$ cat src/rtl/led_activity_scheduler_if.sv
// Port-side signal bundle for led_activity_scheduler.
// The slave modport is the scheduler itself; the master modport is whoever
// drives link status, traffic events and the lamp-test request.
//   has_link_i          per-port link status
//   on_frame_sent_i     per-port single-cycle TX event pulses
//   on_frame_received_i per-port single-cycle RX event pulses
//   lamp_test_i         lamp-test request (rising-edge sensitive)
//   led_o               led_o[2k] = port k TX LED, led_o[2k+1] = port k RX LED, 1 = lit
//   blink_o             shared blink timebase
//   busy_o              high while the lamp-test sequence runs
interface led_activity_scheduler_if #(
    parameter int unsigned NUM_PORTS = 4
);
    logic [NUM_PORTS-1:0]   has_link_i;
    logic [NUM_PORTS-1:0]   on_frame_sent_i;
    logic [NUM_PORTS-1:0]   on_frame_received_i;
    logic                   lamp_test_i;
    logic [2*NUM_PORTS-1:0] led_o;
    logic                   blink_o;
    logic                   busy_o;

    modport master (
        output has_link_i,
        output on_frame_sent_i,
        output on_frame_received_i,
        output lamp_test_i,
        input  led_o,
        input  blink_o,
        input  busy_o
    );

    modport slave (
        input  has_link_i,
        input  on_frame_sent_i,
        input  on_frame_received_i,
        input  lamp_test_i,
        output led_o,
        output blink_o,
        output busy_o
    );
endinterface

$ cat src/rtl/led_activity_scheduler.sv
// Per-port Ethernet TX/RX activity LED scheduler with lamp test.
// After reset (or a lamp-test request in RUN) the LEDs are walked one at a time,
// then all lit, then normal operation starts: a LED is lit while its port has
// link and is blanked for one blink-high window when traffic was seen.
//   clk_i  single clock, rising edge
//   rst_i  synchronous active-high reset
//   bus    led_activity_scheduler_if.slave (link/events/lamp test in, LEDs/blink/busy out)
module led_activity_scheduler #(
    parameter int unsigned NUM_PORTS         = 4,
    parameter int unsigned BLINK_HALF_CYCLES = 6250000,
    parameter int unsigned TEST_STEP_CYCLES  = 12500000
) (
    input logic                      clk_i,
    input logic                      rst_i,
    led_activity_scheduler_if.slave  bus
);
    localparam int unsigned NumLeds = 2 * NUM_PORTS;
    localparam int unsigned StepW   = (NumLeds > 1) ? $clog2(NumLeds) : 1;
    localparam int unsigned TestW   = (TEST_STEP_CYCLES > 1) ? $clog2(TEST_STEP_CYCLES) : 1;
    localparam int unsigned BlinkW  = (BLINK_HALF_CYCLES > 1) ? $clog2(BLINK_HALF_CYCLES) : 1;

    localparam logic [TestW-1:0]  TestMax  = TestW'(TEST_STEP_CYCLES - 1);
    localparam logic [BlinkW-1:0] BlinkMax = BlinkW'(BLINK_HALF_CYCLES - 1);
    localparam logic [StepW-1:0]  StepLast = StepW'(NumLeds - 1);

    typedef enum logic [1:0] {StWalk, StAllOn, StRun} state_e;

    state_e               state_q, state_d;
    logic [StepW-1:0]     step_q, step_d;
    logic [TestW-1:0]     test_cnt_q, test_cnt_d;
    logic [BlinkW-1:0]    blink_cnt_q, blink_cnt_d;
    logic                 blink_q, blink_d;
    logic                 lamp_prev_q;
    logic [NUM_PORTS-1:0] act_tx_q, act_tx_d, act_rx_q, act_rx_d;
    logic [NUM_PORTS-1:0] off_tx_q, off_tx_d, off_rx_q, off_rx_d;
    logic [NumLeds-1:0]   led;
    logic                 busy;

    logic step_end, lamp_rise, blink_wrap;

    assign step_end   = (test_cnt_q == TestMax);
    assign lamp_rise  = bus.lamp_test_i & ~lamp_prev_q;
    assign blink_wrap = (blink_cnt_q == BlinkMax);

    always_ff @(posedge clk_i) begin : p_state_reg
        if (rst_i) begin
            state_q <= StWalk;
        end else begin
            state_q <= state_d;
        end
    end

    always_comb begin : p_next_state
        state_d = state_q;
        unique case (state_q)
            StWalk:  if (step_end && (step_q == StepLast)) state_d = StAllOn;
            StAllOn: if (step_end) state_d = StRun;
            StRun:   if (lamp_rise) state_d = StWalk;
            default: state_d = StWalk;
        endcase
    end

    always_comb begin : p_outputs
        led  = NumLeds'(1);
        busy = 1'b1;
        if (!rst_i) begin
            unique case (state_q)
                StWalk:  led = NumLeds'(1) << step_q;
                StAllOn: led = '1;
                StRun: begin
                    busy = 1'b0;
                    for (int k = 0; k < int'(NUM_PORTS); k++) begin
                        led[2*k]   = bus.has_link_i[k] & ~off_tx_q[k];
                        led[2*k+1] = bus.has_link_i[k] & ~off_rx_q[k];
                    end
                end
                default: led = NumLeds'(1);
            endcase
        end
    end

    assign bus.led_o   = led;
    assign bus.busy_o  = busy;
    assign bus.blink_o = blink_q;

    always_comb begin : p_datapath
        step_d      = step_q;
        test_cnt_d  = test_cnt_q;
        blink_cnt_d = blink_cnt_q;
        blink_d     = blink_q;
        act_tx_d    = act_tx_q;
        act_rx_d    = act_rx_q;
        off_tx_d    = off_tx_q;
        off_rx_d    = off_rx_q;

        // Lamp-test step timing; idle at zero while running normally.
        if (state_q == StRun) begin
            step_d     = '0;
            test_cnt_d = '0;
        end else if (step_end) begin
            test_cnt_d = '0;
            step_d     = ((state_q == StWalk) && (step_q != StepLast)) ? step_q + StepW'(1) : '0;
        end else begin
            test_cnt_d = test_cnt_q + TestW'(1);
        end

        // Activity/blink logic only lives in RUN; leaving RUN clears everything.
        if ((state_q != StRun) || lamp_rise) begin
            blink_cnt_d = '0;
            blink_d     = 1'b0;
            act_tx_d    = '0;
            act_rx_d    = '0;
            off_tx_d    = '0;
            off_rx_d    = '0;
        end else if (blink_wrap) begin
            blink_cnt_d = '0;
            blink_d     = ~blink_q;
            if (!blink_q) begin
                // Report what was gathered so far; this cycle's events start the next window.
                off_tx_d = act_tx_q;
                off_rx_d = act_rx_q;
                act_tx_d = bus.on_frame_sent_i;
                act_rx_d = bus.on_frame_received_i;
            end else begin
                off_tx_d = '0;
                off_rx_d = '0;
                act_tx_d = act_tx_q | bus.on_frame_sent_i;
                act_rx_d = act_rx_q | bus.on_frame_received_i;
            end
        end else begin
            blink_cnt_d = blink_cnt_q + BlinkW'(1);
            act_tx_d    = act_tx_q | bus.on_frame_sent_i;
            act_rx_d    = act_rx_q | bus.on_frame_received_i;
        end
    end

    always_ff @(posedge clk_i) begin : p_datapath_reg
        if (rst_i) begin
            step_q      <= '0;
            test_cnt_q  <= '0;
            blink_cnt_q <= '0;
            blink_q     <= 1'b0;
            lamp_prev_q <= 1'b0;
            act_tx_q    <= '0;
            act_rx_q    <= '0;
            off_tx_q    <= '0;
            off_rx_q    <= '0;
        end else begin
            step_q      <= step_d;
            test_cnt_q  <= test_cnt_d;
            blink_cnt_q <= blink_cnt_d;
            blink_q     <= blink_d;
            lamp_prev_q <= bus.lamp_test_i;
            act_tx_q    <= act_tx_d;
            act_rx_q    <= act_rx_d;
            off_tx_q    <= off_tx_d;
            off_rx_q    <= off_rx_d;
        end
    end
endmodule
$ cat src/flat_wrapper.sv
// flat-port wrapper written by rule: the top's interface ports become plain ports
module led_activity_scheduler_flat 
#(
    parameter int unsigned NUM_PORTS         = 4,
    parameter int unsigned BLINK_HALF_CYCLES = 6250000,
    parameter int unsigned TEST_STEP_CYCLES  = 12500000
)
  (clk_i, rst_i, bus_has_link_i, bus_on_frame_sent_i, bus_on_frame_received_i, bus_lamp_test_i, bus_led_o, bus_blink_o, bus_busy_o);
  led_activity_scheduler_if #(.NUM_PORTS(NUM_PORTS)) bus_i ();
  input logic clk_i;
  input logic rst_i;
  input wire logic [$bits(bus_i.has_link_i)-1:0] bus_has_link_i;
  input wire logic [$bits(bus_i.on_frame_sent_i)-1:0] bus_on_frame_sent_i;
  input wire logic [$bits(bus_i.on_frame_received_i)-1:0] bus_on_frame_received_i;
  input wire logic [$bits(bus_i.lamp_test_i)-1:0] bus_lamp_test_i;
  output wire logic [$bits(bus_i.led_o)-1:0] bus_led_o;
  output wire logic [$bits(bus_i.blink_o)-1:0] bus_blink_o;
  output wire logic [$bits(bus_i.busy_o)-1:0] bus_busy_o;
  assign bus_i.has_link_i = bus_has_link_i;
  assign bus_i.on_frame_sent_i = bus_on_frame_sent_i;
  assign bus_i.on_frame_received_i = bus_on_frame_received_i;
  assign bus_i.lamp_test_i = bus_lamp_test_i;
  assign bus_led_o = bus_i.led_o;
  assign bus_blink_o = bus_i.blink_o;
  assign bus_busy_o = bus_i.busy_o;
  led_activity_scheduler #(.NUM_PORTS(NUM_PORTS), .BLINK_HALF_CYCLES(BLINK_HALF_CYCLES), .TEST_STEP_CYCLES(TEST_STEP_CYCLES)) u_core (.clk_i(clk_i), .rst_i(rst_i), .bus(bus_i));
endmodule
$ cat config.mk
export PLATFORM = asap7
export DESIGN_NAME = led_activity_scheduler_flat
export DESIGN_NICKNAME = d
export VERILOG_FILES = /design/src/rtl/led_activity_scheduler_if.sv /design/src/rtl/led_activity_scheduler.sv /design/src/flat_wrapper.sv
export SDC_FILE = /design/constraint.sdc
export NUM_CORES = 1
export LEC_CHECK = 0
export ABC_AREA = 1
export BUFFER_PORTS_ARGS = -buffer_cell BUFx2_ASAP7_75t_R
export CORE_AREA = 1 1 12.2 20.8
export CORNER = WC
export CTS_CLUSTER_DIAMETER = 40
export DETAILED_ROUTE_END_ITERATION = 10
export DIE_AREA = 0 0 13.2 21.8
export PLACE_DENSITY = 0.55
export SETUP_SLACK_MARGIN = 5.0
export SLEW_MARGIN = 20
export SYNTH_ARGS = -nofsm -noshare
export SYNTH_HDL_FRONTEND = slang
export SYNTH_SLANG_ARGS = --single-unit
$ cat constraint.sdc
# times in ps, capacitances in fF
create_clock -name clk_i -period 460 [get_ports clk_i]
set_clock_uncertainty 20 [all_clocks]
set_input_delay 69 -clock clk_i [delete_from_list [all_inputs] [get_ports clk_i]]
set_output_delay 69 -clock clk_i [all_outputs]
set_load 10 [all_outputs]
* Yosys cells after proc, flatten, opt, wreduce, memory -nomap -nowiden
Cells that the tools add are included.
** Word-level totals
- Flip-flop bits (word level) :: 70
- Output and inout bits :: 10
** Operators by class
- Eq/ne operators :: 10
- Bitwise gates (word level) :: 21
- Shift operators :: 1
- $add $sub $neg :: 3
- Muxes and demuxes :: 15
- Reductions and logical operators :: 9
** Operator list (count)
- $add 24x1->24 const B :: 1
- $eq 24x24->1 const B :: 1
- $mux 4 :: 6
- $pmux 8 s3 :: 1
- $add 23x1->23 const B :: 1
- $eq 23x23->1 const B :: 1
- $not 1->1 :: 10
- $and 1x1->1 :: 9
- $mux 8 :: 1
- $or 4x4->4 :: 2
- $shl 1x3->8 const A :: 1
- $mux 2 :: 3
- $ne 2x1->1 const B :: 3
- $pmux 2 s3 :: 1
- $reduce_or 3->1 :: 2
- $reduce_or 2->1 :: 2
- $add 3x1->3 const B :: 1
- $eq 3x3->1 const B :: 1
- $mux 3 :: 1
- $ne 3x3->1 const B :: 1
- $reduce_and 3->1 :: 1
- $eq 2x1->1 const B :: 1
- $eq 2x2->1 const B :: 1
- $logic_and 1x1->1 :: 2
- 4 further kinds :: 5

* Depth between registers and ports, before layout
Gate-level depths: netlist of run 1.
- Depth after elaboration :: 4
- Mapped depth :: 10

* Worst setup path before layout of run 1
Ideal clock, no wire load.
- Kind :: flip-flop to flip-flop
- Start :: reg u_core.state_q[0]
- End :: reg u_core.blink_cnt_q[13]
- Required time :: 410.9 ps
- Slack :: -13.3 ps
- Data arrival time :: 424.2 ps
- Buffers on the path :: 2
- Cell stages (with the launch flop) :: 9
- Cells stage by stage :: DFFHQNx1 > INVx4 > NOR2x2 > NAND2x2 > AO21x2 > BUFx12f > AOI21x1 > BUFx6f > AND3x2
** Between the ends
- Word-level cells in the longest chain between the ends :: 3
** RTL lines
- start, declared :: RTL line led_activity_scheduler.sv:28 : state_e state_q, state_d;
- start signal, assigned :: RTL line led_activity_scheduler.sv:47 : state_q <= StWalk;
- start signal, assigned :: RTL line led_activity_scheduler.sv:49 : state_q <= state_d;
- $ne 2x2->1 :: RTL line led_activity_scheduler.sv:108 : if ((state_q != StRun) || lamp_rise) begin
- $logic_or 1x1->1 :: RTL line led_activity_scheduler.sv:108
- $reduce_or 3->1 (no line)
- end signal, assigned :: RTL line led_activity_scheduler.sv:151 : blink_cnt_q <= blink_cnt_d;
- end, declared :: RTL line led_activity_scheduler.sv:31 : logic [BlinkW-1:0] blink_cnt_q, blink_cnt_d;
Every way passes these cells.
A chain may end at the register's enable or synchronous reset.

* Worst setup path in the final report of run 1
- Start :: reg u_core.state_q[1]
- End :: out bus_led_o[0]
** Between the ends
- Word-level cells in the longest chain between the ends :: 3
- Elaborated cells between the ends (all ways) :: 5
- Classes of those cells :: eq/ne: 2; mux: 2; reduce/logical: 1
** RTL lines
- $eq 2x2->1 (tied with other cells) :: RTL line led_activity_scheduler.sv:67 : unique case (state_q)
- $pmux 8 s3 (*) :: RTL line led_activity_scheduler.sv:67
- $mux 8 (*) :: RTL line led_activity_scheduler.sv:66 : if (!rst_i) begin
- end, declared :: RTL line flat_wrapper.sv:16 : output wire logic [$bits(bus_i.led_o)-1:0] bus_led_o;
Mark *: on every way between the ends. The rest lies on a longest branch, timed or not.

==> metrics.csv, run 1 <==
stage;metric;value;unit
worst_setup_path;critPathCaptureType;output pin;
final_layout;area_growth;17.24;%
power;peakVddDrop;1.810;mV
logic_synthesis;synthCells;537;
routing;via_per_inst;5.846;
clocking;cts_tree;built;
placed_design;hpwl;1003;um
outcome;failed_checks;negative setup slack;
timing;period_needed;488.8;ps
worst_setup_path;critical_path_arrival;400;ps
power;p_seq_share;57.8;%
routing;top_layer;M5;
logic_synthesis;yosys_warnings;1;
timing;setup_slack;-28.78;ps
logic_synthesis;yosysSeqAreaShare;31.63;%
routing;drt-m2-wl;421;um
timing;setup_viol;8;
final_layout;final_common_cell;NOR2x1;
clocking;cts_buffer_depth;2;
global_route;grt_max_degree;18;
worst_setup_path;crit_required;371;ps
die;initial_utilization;29.43;%
timing;fmax;2.046;GHz
die;core;219.3;sq um
routing;routed_wl;1254;um
timing;rsz0062_at_grt;true;
outcome;status;complete, but fails checks;
routing;drt_pre_antenna_iters;3;
worst_setup_path;cp_max_fo;5;
global_route;grt_pass1_wl;2086;um
logic_synthesis;synth_top_area_share;31.63;%
power;clock_power_share;38.0;%
power;p_int;186.7;uW
worst_setup_path;critPathKind;reg -> out;
final_layout;postLayoutCoreUtil;34.51;%
timing;finalHoldViolCount;0;
logic_synthesis;synth_seq_cells;70;
die;rows;73;
timing;fin_crit_sh;106.3;%
final_layout;layout-drive-gt1-share;26.81;%
clocking;clk_transition_reported_paths;37;ps
global_route;grt_overflow;0;
placed_design;place_area;71.22;sq um
power;design_power_total;246.2;uW
timing;max_slew_margin;49.28;%
logic_synthesis;avgSynthCellArea;0.1202;sq um
clocking;cts_buffers;9;
die;die_x;13.20;um
routing;wl_m3;743;um
placed_design;pre_cts_ws;6.560;ps
routing;drtIter0Drc;48;
power;powerDensity;3255;nW/um^2
die;ioPinCount;25;
final_layout;layout.cells.non_filler;754;
global_route;grt_pass1_vias;4464;
final_layout;finalNetCount;618;
placed_design;place.gp.congestion;0.5219;
timing;fin_hold_ws;8.757;ps
power;p_leak;944.1;nW
timing;finalMaxSlewViolations;0;
clocking;clockRootBuffer;BUFx4;
die;die_h;21.80;um
clocking;clkLatencyLatePin;93;ps
logic_synthesis;synth_top_area_cell;DFFHQNx1;
placed_design;dp_cells;718;
power;p_comb_share;4.3;%
power;p_sw;58.64;uW
flow_run;cap_violations;0;
routing;routedWlPerCell;1.663;um
timing;tightest_slew;162.3;ps
clocking;htreeDepth;3;
min_path;hold_class;in -> reg;
timing;setup_tns;-170.5;ps
routing;wl_m4;52;um
routing;drc;0;
placed_design;io_buffers;24;
final_layout;antennaDiodeCount;0;
routing;vias;4408;
final_layout;mostFrequentLayoutCells;NOR2x1, DFFHQNx1, INVx1, BUFx2, NAND2x1;
final_layout;post-route-cell-area;75.66;sq um
logic_synthesis;syn-num-nets;552;
routing;drtAntennaViolNets;0;
die;dieArea;287.8;sq um
logic_synthesis;synth_area_leaders;DFFHQNx1, NOR2x1, AOI21x1, NAND2x1, NAND3x1;
power;p_sw_share;23.81;%
global_route;track_usage;5.640;%
clocking;clock_sinks;70;
worst_setup_path;worstSetupStartpointType;flip-flop;
logic_synthesis;synth_cell_type_count;33;
logic_synthesis;synth_area;64.53;sq um
==> sequential cells by signal, indices dropped and copies added, names as in the netlist <==
signal / cells
u_core.test_cnt_q: 24
u_core.blink_cnt_q: 23
u_core.act_rx_q: 4
u_core.act_tx_q: 4
u_core.off_rx_q: 4
u_core.off_tx_q: 4
u_core.step_q: 3
u_core.state_q: 2
u_core.bus.blink_o: 1
u_core.lamp_prev_q: 1
==> what timing repair did <==
item | 4_1_cts | 5_1_grt
endpoints found under the setup margin | 19 | 31
setup buffers | 15 | 2
resized for setup | 38 | 8
pin swaps | 5 | 3
hold buffers | 2 | 2
hold endpoints to repair | 2 | 1
==> cell families (layout without fill, tap and decap cells) <==
logic type / after synthesis / count (layout) / share of synthesized area [%]
simple gates: 269 / 269 / 41.82
xor+xnor: 5 / 5 / 1.243
compound gates: 111 / 111 / 18.19
flops: 70 / 70 / 31.63
buf+inv: 82 / 153 / 7.117
==> critical path, stage by stage, from the launching register on <==
cell	delay [ps]
DFFHQNx1	87
BUFx3	43
AND3x4	49
AND3x1	27
OR4x1	59
BUFx6f	40
==> final timing paths <==
kind	from	to	slack, ps	cells past startpoint
worst min register to register	u_core.test_cnt_q[3]$_SDFF_PP0_	u_core.test_cnt_q[3]$_SDFF_PP0_	67	1
worst max-delay path	u_core.state_q[1]$_SDFFE_PP0P_	bus_led_o[0]	-29	5
worst max register to register	u_core.blink_cnt_q[0]$_SDFF_PP0_	u_core.blink_cnt_q[14]$_SDFF_PP0_	23	7
worst min-delay path	bus_on_frame_sent_i[3]	u_core.act_tx_q[3]$_SDFF_PP0_	9	4
==> layout make-up <==
class	count	area, sq um
tap	146	4.257
multi-input combinational	385	39.93
sequential	70	20.41
timing repair buffer	74	6.503
inverter	63	2.960
clock inverter	5	0.3937
clock buffer	11	1.196
fill	1083	143.6
==> synth_stat cells <==
master and count:
BUFx3 5, NOR3x1 8, NAND2x1 53, OA211x2 1, DFFHQNx1 70, OR3x1 2
AND3x2 1, BUFx12f 1, AOI21x1 40, AND4x1 6, INVx1 61, NOR2x2 4
AOI211x1 4, OAI21x1 9, XNOR2x2 2, AND2x2 34, BUFx4f 1, OR2x2 1
OA21x2 10, AO32x1 2, XOR2x2 3, AO21x1 44, AO21x2 1, INVx4 1
AND3x1 40, NOR2x1 85, AND3x4 3, BUFx6f 1, NAND3x1 28, NAND2x2 2
BUFx2 11, INVx3 1, OR4x1 2
==> metal layers <==
layer	track usage, %	vias to the layer above
M1	-	1882
M2	9.838	2402
M3	13.74	97
M4	1.259	27
M5	2.136	0
M6	0	0
M7	0	-
==> power groups by stage <==
| stage | registers, mW | clock network (mW) | logic, mW |
|---|---|---|---|
| after CTS | 0.142 | 0.0966 | 0.0104 |
| after global placement | 0.148 | 0 | 0.00987 |
| after floorplan | 0.148 | 0 | 0.00676 |
| final | 0.142 | 0.0935 | 0.0105 |
| after global routing | 0.142 | 0.101 | 0.0111 |
| after detailed placement | 0.148 | 0 | 0.00998 |
Note: power is estimated with default switching activity, not from simulation.
==> inputs of run 2 (changes only) <==
- PLACE_DENSITY: 0.55 -> 0.48
==> run 2 against run 1 <==
Against the previous run: the run still ends with negative setup slack unresolved; highest routed layer unchanged; maximum frequency down 0.54%; die area unchanged; largest power group unchanged; clock power up 22%.
==> metrics.csv, run 2 (synthesized netlist as in run 1, its figures left out) <==
stage;metric;value;unit;change
timing;finalHoldViolCount;0;;unchanged
die;initial_utilization;29.43;%;unchanged
final_layout;top_register;u_core.test_cnt_q;;
placed_design;hpwl;1038;um;+3.4%
placed_design;dp_cells;725;;+0.97%
worst_setup_path;regToRegEndpoint;u_core.blink_cnt_q[19]$_SDFF_PP0_;;
outcome;status;complete, but fails checks;;
timing;max_slew_margin;59.91;%;+11 points
global_route;grt_pass1_wl;2045;um;-2.0%
timing;fmax;2.035;GHz;-0.54%
power;peakVddDrop;1.220;mV;-33%
timing;tightest_slew;128.3;ps;-34.02 ps
outcome;failed_checks;negative setup slack;;
routing;drt_pre_antenna_iters;2;;-1
worst_setup_path;worstSetupStartpointType;flip-flop;;
placed_design;io_buffers;24;;unchanged
die;dieArea;287.8;sq um;unchanged
worst_setup_path;crit_slowest_cell;DFFHQNx2;;
die;rows;73;;unchanged
timing;rsz0062_at_grt;true;;
final_layout;final_common_cell;NOR2x1;;
timing;finalMaxSlewViolations;0;;unchanged
power;p_leak;939.8;nW;-0.46%
final_layout;largest_register_ffs;24;;unchanged
global_route;grt_overflow;0;;unchanged
placed_design;place_area;71.60;sq um;+0.53%
clocking;cts_buffers;9;;unchanged
worst_setup_path;worstPathCellList;BUFx3 > OA21x2 > OA211x2 > BUFx6f;;
routing;top_layer;M5;;
final_layout;finalNetCount;617;;-0.16%
routing;vias;4368;;-0.91%
worst_setup_path;cp_max_fo;7;;+2
final_layout;postLayoutCoreUtil;34.49;%;about the same
routing;routedWlPerCell;1.689;um;+1.6%
routing;drtAntennaViolNets;0;;unchanged
timing;period_needed;491.4;ps;+2.663 ps
routing;wl_m3;777;um;+4.6%
worst_setup_path;r2r_slack;15;ps;-8 ps
clocking;clock_sinks;70;;unchanged
min_path;min_from;rst_i;;
worst_setup_path;critPathKind;reg -> out;;
final_layout;antennaDiodeCount;0;;unchanged
global_route;grt_max_degree;18;;unchanged
clocking;clk_transition_reported_paths;36;ps;about the same
final_layout;reg_top3;u_core.test_cnt_q: 24 flops, u_core.blink_cnt_q: 23 flops;;
global_route;track_usage;5.538;%;-0.10 points
worst_setup_path;reg2reg_depth;9;;+2
clocking;htreeDepth;3;;unchanged
die;die_h;21.80;um;unchanged
final_layout;area_growth;17.19;%;about the same
power;design_power_total;266.5;uW;+8.2%
routing;via_per_inst;5.801;;-0.78%
routing;drt-m2-wl;421;um;unchanged
die;die_x;13.20;um;unchanged
final_layout;mostFrequentLayoutCells;NOR2x1, DFFHQNx1, INVx1, BUFx2, NAND2x1;;
power;powerDensity;3524;nW/um^2;+8.3%
routing;drtIter0Drc;55;;+15%
placed_design;place.gp.congestion;0.5135;;-1.6%
flow_run;cap_violations;0;;unchanged
clocking;clockRootBuffer;BUFx4;;
min_path;min_to;u_core.lamp_prev_q$_SDFF_PP0_;;
min_path;hold_path_depth;3;;-1
routing;drc;0;;unchanged
worst_setup_path;critical_path_arrival;402;ps;+3 ps
worst_setup_path;crit_required;371;ps;about the same
worst_setup_path;slowest_delay;122;ps;+35 ps
routing;wl_m4;37;um;-29%
clocking;cts_tree;built;;
final_layout;layout.cells.non_filler;753;;-0.13%
global_route;grt_pass1_vias;4400;;-1.4%
routing;routed_wl;1272;um;+1.4%
clocking;cts_buffer_depth;2;;unchanged
die;core;219.3;sq um;unchanged
timing;setup_slack;-31.44;ps;-2.663 ps
final_layout;num-fill-cells;1090;;+0.65%
final_layout;layout-drive-gt1-share;26.52;%;-0.29 points
final_layout;post-route-cell-area;75.63;sq um;about the same
min_path;hold_class;in -> reg;;
die;ioPinCount;25;;unchanged
worst_setup_path;r2r-start;u_core.state_q[1]$_SDFFE_PP0P_;;
clocking;clkLatencyLatePin;93;ps;about the same
timing;fin_crit_sh;106.8;%;+0.58 points
timing;setup_viol;8;;unchanged
worst_setup_path;critPathCaptureType;output pin;;
==> run 2: changes by cell type in the layout (fill, tap and decap cells not counted), sizes merged <==
cell	previous run	this run
BUF	85	88
INV	68	64
==> run 2: worst max path at each step <==
stage | from | end | cells past startpoint
after floorplan | u_core.state_q[0]$_SDFFE_PP0P_ | u_core.blink_cnt_q[13]$_SDFF_PP0_ | 8
after global placement | u_core.state_q[0]$_SDFFE_PP0P_ | u_core.blink_cnt_q[19]$_SDFF_PP0_ | 8
after detailed placement | u_core.state_q[0]$_SDFFE_PP0P_ | u_core.blink_cnt_q[17]$_SDFF_PP0_ | 8
after CTS | u_core.state_q[1]$_SDFFE_PP0P_ | bus_led_o[7] | 4
after global routing | u_core.state_q[1]$_SDFFE_PP0P_ | bus_led_o[0] | 4
final | u_core.state_q[1]$_SDFFE_PP0P_ | bus_led_o[7] | 4
==> run 2: repair_timing <==
action / in CTS / in global routing
hold endpoints to repair: 2 / 0
resized for setup: 38 / 8
setup buffers: 8 / 1
endpoints found under the setup margin: 9 / 47
hold buffers: 3 / 0
pin swaps: 6 / 2
cloned: 0 / 1
==> run 2: layer usage <==
metal,vias up,track usage [%]
M1,1880,-
M2,2360,9.149
M3,98,14.05
M4,30,1.245
M5,0,1.899
M6,0,0
M7,-,0
==> run 2: final cells by class <==
| class | instances | area [sq um] | area share (%) |
|---|---|---|---|
| clock buffers | 15 | 1.939 | 2.564 |
| clock inverters | 1 | 0.07290 | 0.09639 |
| multi-input cells | 385 | 39.72 | 52.52 |
| inverters | 63 | 2.945 | 3.894 |
| repair buffers | 73 | 6.269 | 8.290 |
| flip-flops and latches | 70 | 20.43 | 27.01 |
| well taps | 146 | 4.257 | 5.629 |
==> run 2: critical path: cells and delay by family, from the launching register on <==
kind / cells / cell delay (ps)
AO/OA/AOI/OAI: 2 / 100
buffers and inverters: 2 / 85
flip-flops: 1 / 122
==> run 2: through the flow <==
| stage | hold slack [ps] | setup TNS, ps | setup WS, ps |
|---|---|---|---|
| 3_5_place_dp | 69.91 | 0 | 11.92 |
| 6_report | 6.062 | -220.5 | -31.44 |
| 4_1_cts | 0.5898 | -252.8 | -35.81 |
| 5_1_grt | 1.062 | -378.8 | -46.44 |
| 2_1_floorplan | 40.32 | -53.04 | -11.82 |
| 3_3_place_gp | 69.21 | 0 | 19.37 |
==> run 2: power by group <==
| part | internal, mW | leakage (nW) | switching [mW] | total, mW |
|---|---|---|---|---|
| combinational | 0.00470 | 727 | 0.00481 | 0.0102 |
| sequential | 0.142 | 177 | 0.000473 | 0.142 |
| clock | 0.0618 | 35.7 | 0.0522 | 0.114 |
| total | 0.208 | 940 | 0.0574 | 0.267 |
==> inputs of run 3 (changes only) <==
- MAX_ROUTING_LAYER: not set -> M5
- REMOVE_ABC_BUFFERS: not set -> 1
==> run 3 against run 2 <==
Against the previous run: power decreased by 2.4%; via count decreased by 1.5%; sequential power about the same; combinational power increased by 4%; utilization about the same; setup slack got worse by 13 ps; die area unchanged; clock power decreased by 6%; maximum frequency decreased by 2.6%; non-clock buffer count decreased by 1; critical endpoint is now bus_led_o[0]; final cell count decreased by 0.13%; the run still ends with negative setup slack unresolved.
==> metrics.csv, run 3 (synthesized netlist as in run 1, its figures left out) <==
stage;metric;value;unit;change
outcome;status;complete, but fails checks;;
outcome;failed_checks;negative setup slack;;
routing;via_per_inst;5.719;;-1.4%
final_layout;postLayoutCoreUtil;34.48;%;about the same
global_route;grt_pass1_vias;4395;;-0.11%
timing;period_needed;504.8;ps;+13.35 ps
global_route;grt_overflow;0;;unchanged
flow_run;cap_violations;0;;unchanged
power;p_comb_share;4.1;%;+0.3 points
routing;drt-m2-wl;418;um;-0.71%
routing;wl_m4;39;um;+5.4%
global_route;top_usage_layer;M3;;
final_layout;layout.cells.non_filler;752;;-0.13%
timing;finalHoldViolCount;0;;unchanged
final_layout;layout-drive-gt1-share;26.57;%;+0.044 points
routing;drc;0;;unchanged
power;peakVddDrop;2.612;mV;+110%
power;clock_power_share;41.2;%;-1.6 points
die;core;219.3;sq um;unchanged
final_layout;largest_register_ffs;24;;unchanged
routing;drt_pre_antenna_iters;3;;+1
timing;setup_slack;-44.79;ps;-13.35 ps
routing;wl_m3;709;um;-8.8%
die;die_h;21.80;um;unchanged
die;initial_utilization;29.43;%;unchanged
clocking;clk_transition_reported_paths;41;ps;+5 ps
clocking;cts_buffers;9;;unchanged
final_layout;area_growth;17.15;%;about the same
timing;max_slew_margin;56.87;%;-3.0 points
placed_design;dp_cells;718;;-0.97%
power;p_leak;941.6;nW;+0.19%
min_path;hold_class;in -> reg;;
timing;setup_tns;-300.3;ps;-79.75 ps
clocking;htreeDepth;3;;unchanged
timing;fin_hold_ws;8.077;ps;+2.015 ps
final_layout;post-route-cell-area;75.60;sq um;about the same
routing;drtIter0Drc;38;;-31%
power;p_seq_share;54.7;%;+1.3 points
power;p_sw;62.84;uW;+9.4%
clocking;cts_tree;built;;
power;p_int;196.4;uW;-5.7%
worst_setup_path;critical_path_arrival;416;ps;+13 ps
timing;tightest_slew;138.0;ps;+9.732 ps
timing;finalMaxSlewViolations;0;;unchanged
placed_design;io_buffers;24;;unchanged
clocking;cts_buffer_depth;2;;unchanged
power;powerDensity;3441;nW/um^2;-2.4%
worst_setup_path;crit_required;371;ps;about the same
global_route;gr-usage-m2;9.062;%;-0.086 points
die;rows;73;;unchanged
placed_design;place_area;71.09;sq um;-0.71%
global_route;grt_pass1_wl;1961;um;-4.1%
worst_setup_path;cp_max_fo;6;;-1
worst_setup_path;worstSetupStartpointType;flip-flop;;
die;die_x;13.20;um;unchanged
global_route;gr-usage-m3;12.96;%;-1.1 points
die;dieArea;287.8;sq um;unchanged
placed_design;pre_cts_ws;10.27;ps;-1.654 ps
clocking;clockRootBuffer;BUFx4;;
power;p_sw_share;24.16;%;+2.6 points
clocking;clkLatencyLatePin;96;ps;+3 ps
final_layout;reg_top3;u_core.test_cnt_q: 24 flops, u_core.blink_cnt_q: 23 flops;;
timing;rsz0062_at_grt;true;;
routing;drtAntennaViolNets;0;;unchanged
placed_design;place.gp.congestion;0.5508;;+7.3%
worst_setup_path;critPathCaptureType;output pin;;
global_route;grt_max_degree;18;;unchanged
global_route;m4_usage;1.450;%;+0.21 points
die;ioPinCount;25;;unchanged
global_route;track_usage;6.845;%;+1.3 points
timing;setup_viol;9;;+1
timing;fmax;1.981;GHz;-2.6%
clocking;clock_sinks;70;;unchanged
worst_setup_path;critPathKind;reg -> out;;
placed_design;hpwl;960.7;um;-7.4%
final_layout;final_common_cell;NOR2x1;;
final_layout;mostFrequentLayoutCells;NOR2x1, DFFHQNx1, INVx1, NAND2x1, BUFx2;;
final_layout;top_register;u_core.test_cnt_q;;
power;design_power_total;260.1;uW;-2.4%
routing;routed_wl;1194;um;-6.1%
final_layout;antennaDiodeCount;0;;unchanged
timing;fin_crit_sh;109.7;%;+2.9 points
routing;vias;4301;;-1.5%
routing;routedWlPerCell;1.588;um;-6.0%
final_layout;finalNetCount;616;;-0.16%
run 3: cell type report:
type / count / area, sq um
Fill cell: 1058 / 143.7
Clock inverter: 6 / 0.5103
Inverter: 63 / 2.974
Clock buffer: 10 / 1.356
Sequential cell: 70 / 20.43
Tap cell: 146 / 4.257
Multi-Input combinational cell: 385 / 39.77
Timing Repair Buffer: 72 / 6.299
run 3: per-layer routing:
| layer | vias to the layer above | part of all wire (%) |
|---|---|---|
| M4 | 23 | 3.3 |
| M3 | 82 | 59 |
| M2 | 2318 | 35 |
| M5 | 0 | 2.2 |
| M7 | - | 0 |
| M1 | 1878 | - |
| M6 | 0 | 0 |
run 3: worst max-delay path, stage by stage (launching register included):
cell      delay, ps
DFFHQNx2        120
BUFx6f           40
AND3x2           34
AND3x1           26
OR4x1            58
BUFx6f           40
run 3: path summary, 6_finish.rpt:
kind / from / endpoint / slack [ps] / cells past startpoint
worst max-delay path: u_core.state_q[1]$_SDFFE_PP0P_ / bus_led_o[0] / -45 / 5
worst min-delay path: bus_on_frame_sent_i[2] / u_core.act_tx_q[2]$_SDFF_PP0_ / 8 / 4
worst max register to register: u_core.state_q[1]$_SDFFE_PP0P_ / u_core.blink_cnt_q[19]$_SDFF_PP0_ / 5 / 9
worst min register to register: u_core.test_cnt_q[3]$_SDFF_PP0_ / u_core.test_cnt_q[3]$_SDFF_PP0_ / 69 / 1
run 3: timing repair:
item	4_1_cts	5_1_grt
hold buffers	3	3
endpoints found under the hold margin	2	3
gates resized for setup	37	12
setup buffers	7	5
setup endpoints to repair	18	28
pin swaps	1	0
cloned	0	0
run 3: power by group through the flow:
stage | clock network [mW] | registers [mW] | logic (mW)
3_3_place_gp | 0 | 0.148 | 0.00972
3_5_place_dp | 0 | 0.148 | 0.00985
5_1_grt | 0.115 | 0.142 | 0.0111
4_1_cts | 0.110 | 0.142 | 0.0103
6_report | 0.107 | 0.142 | 0.0106
2_1_floorplan | 0 | 0.148 | 0.00640
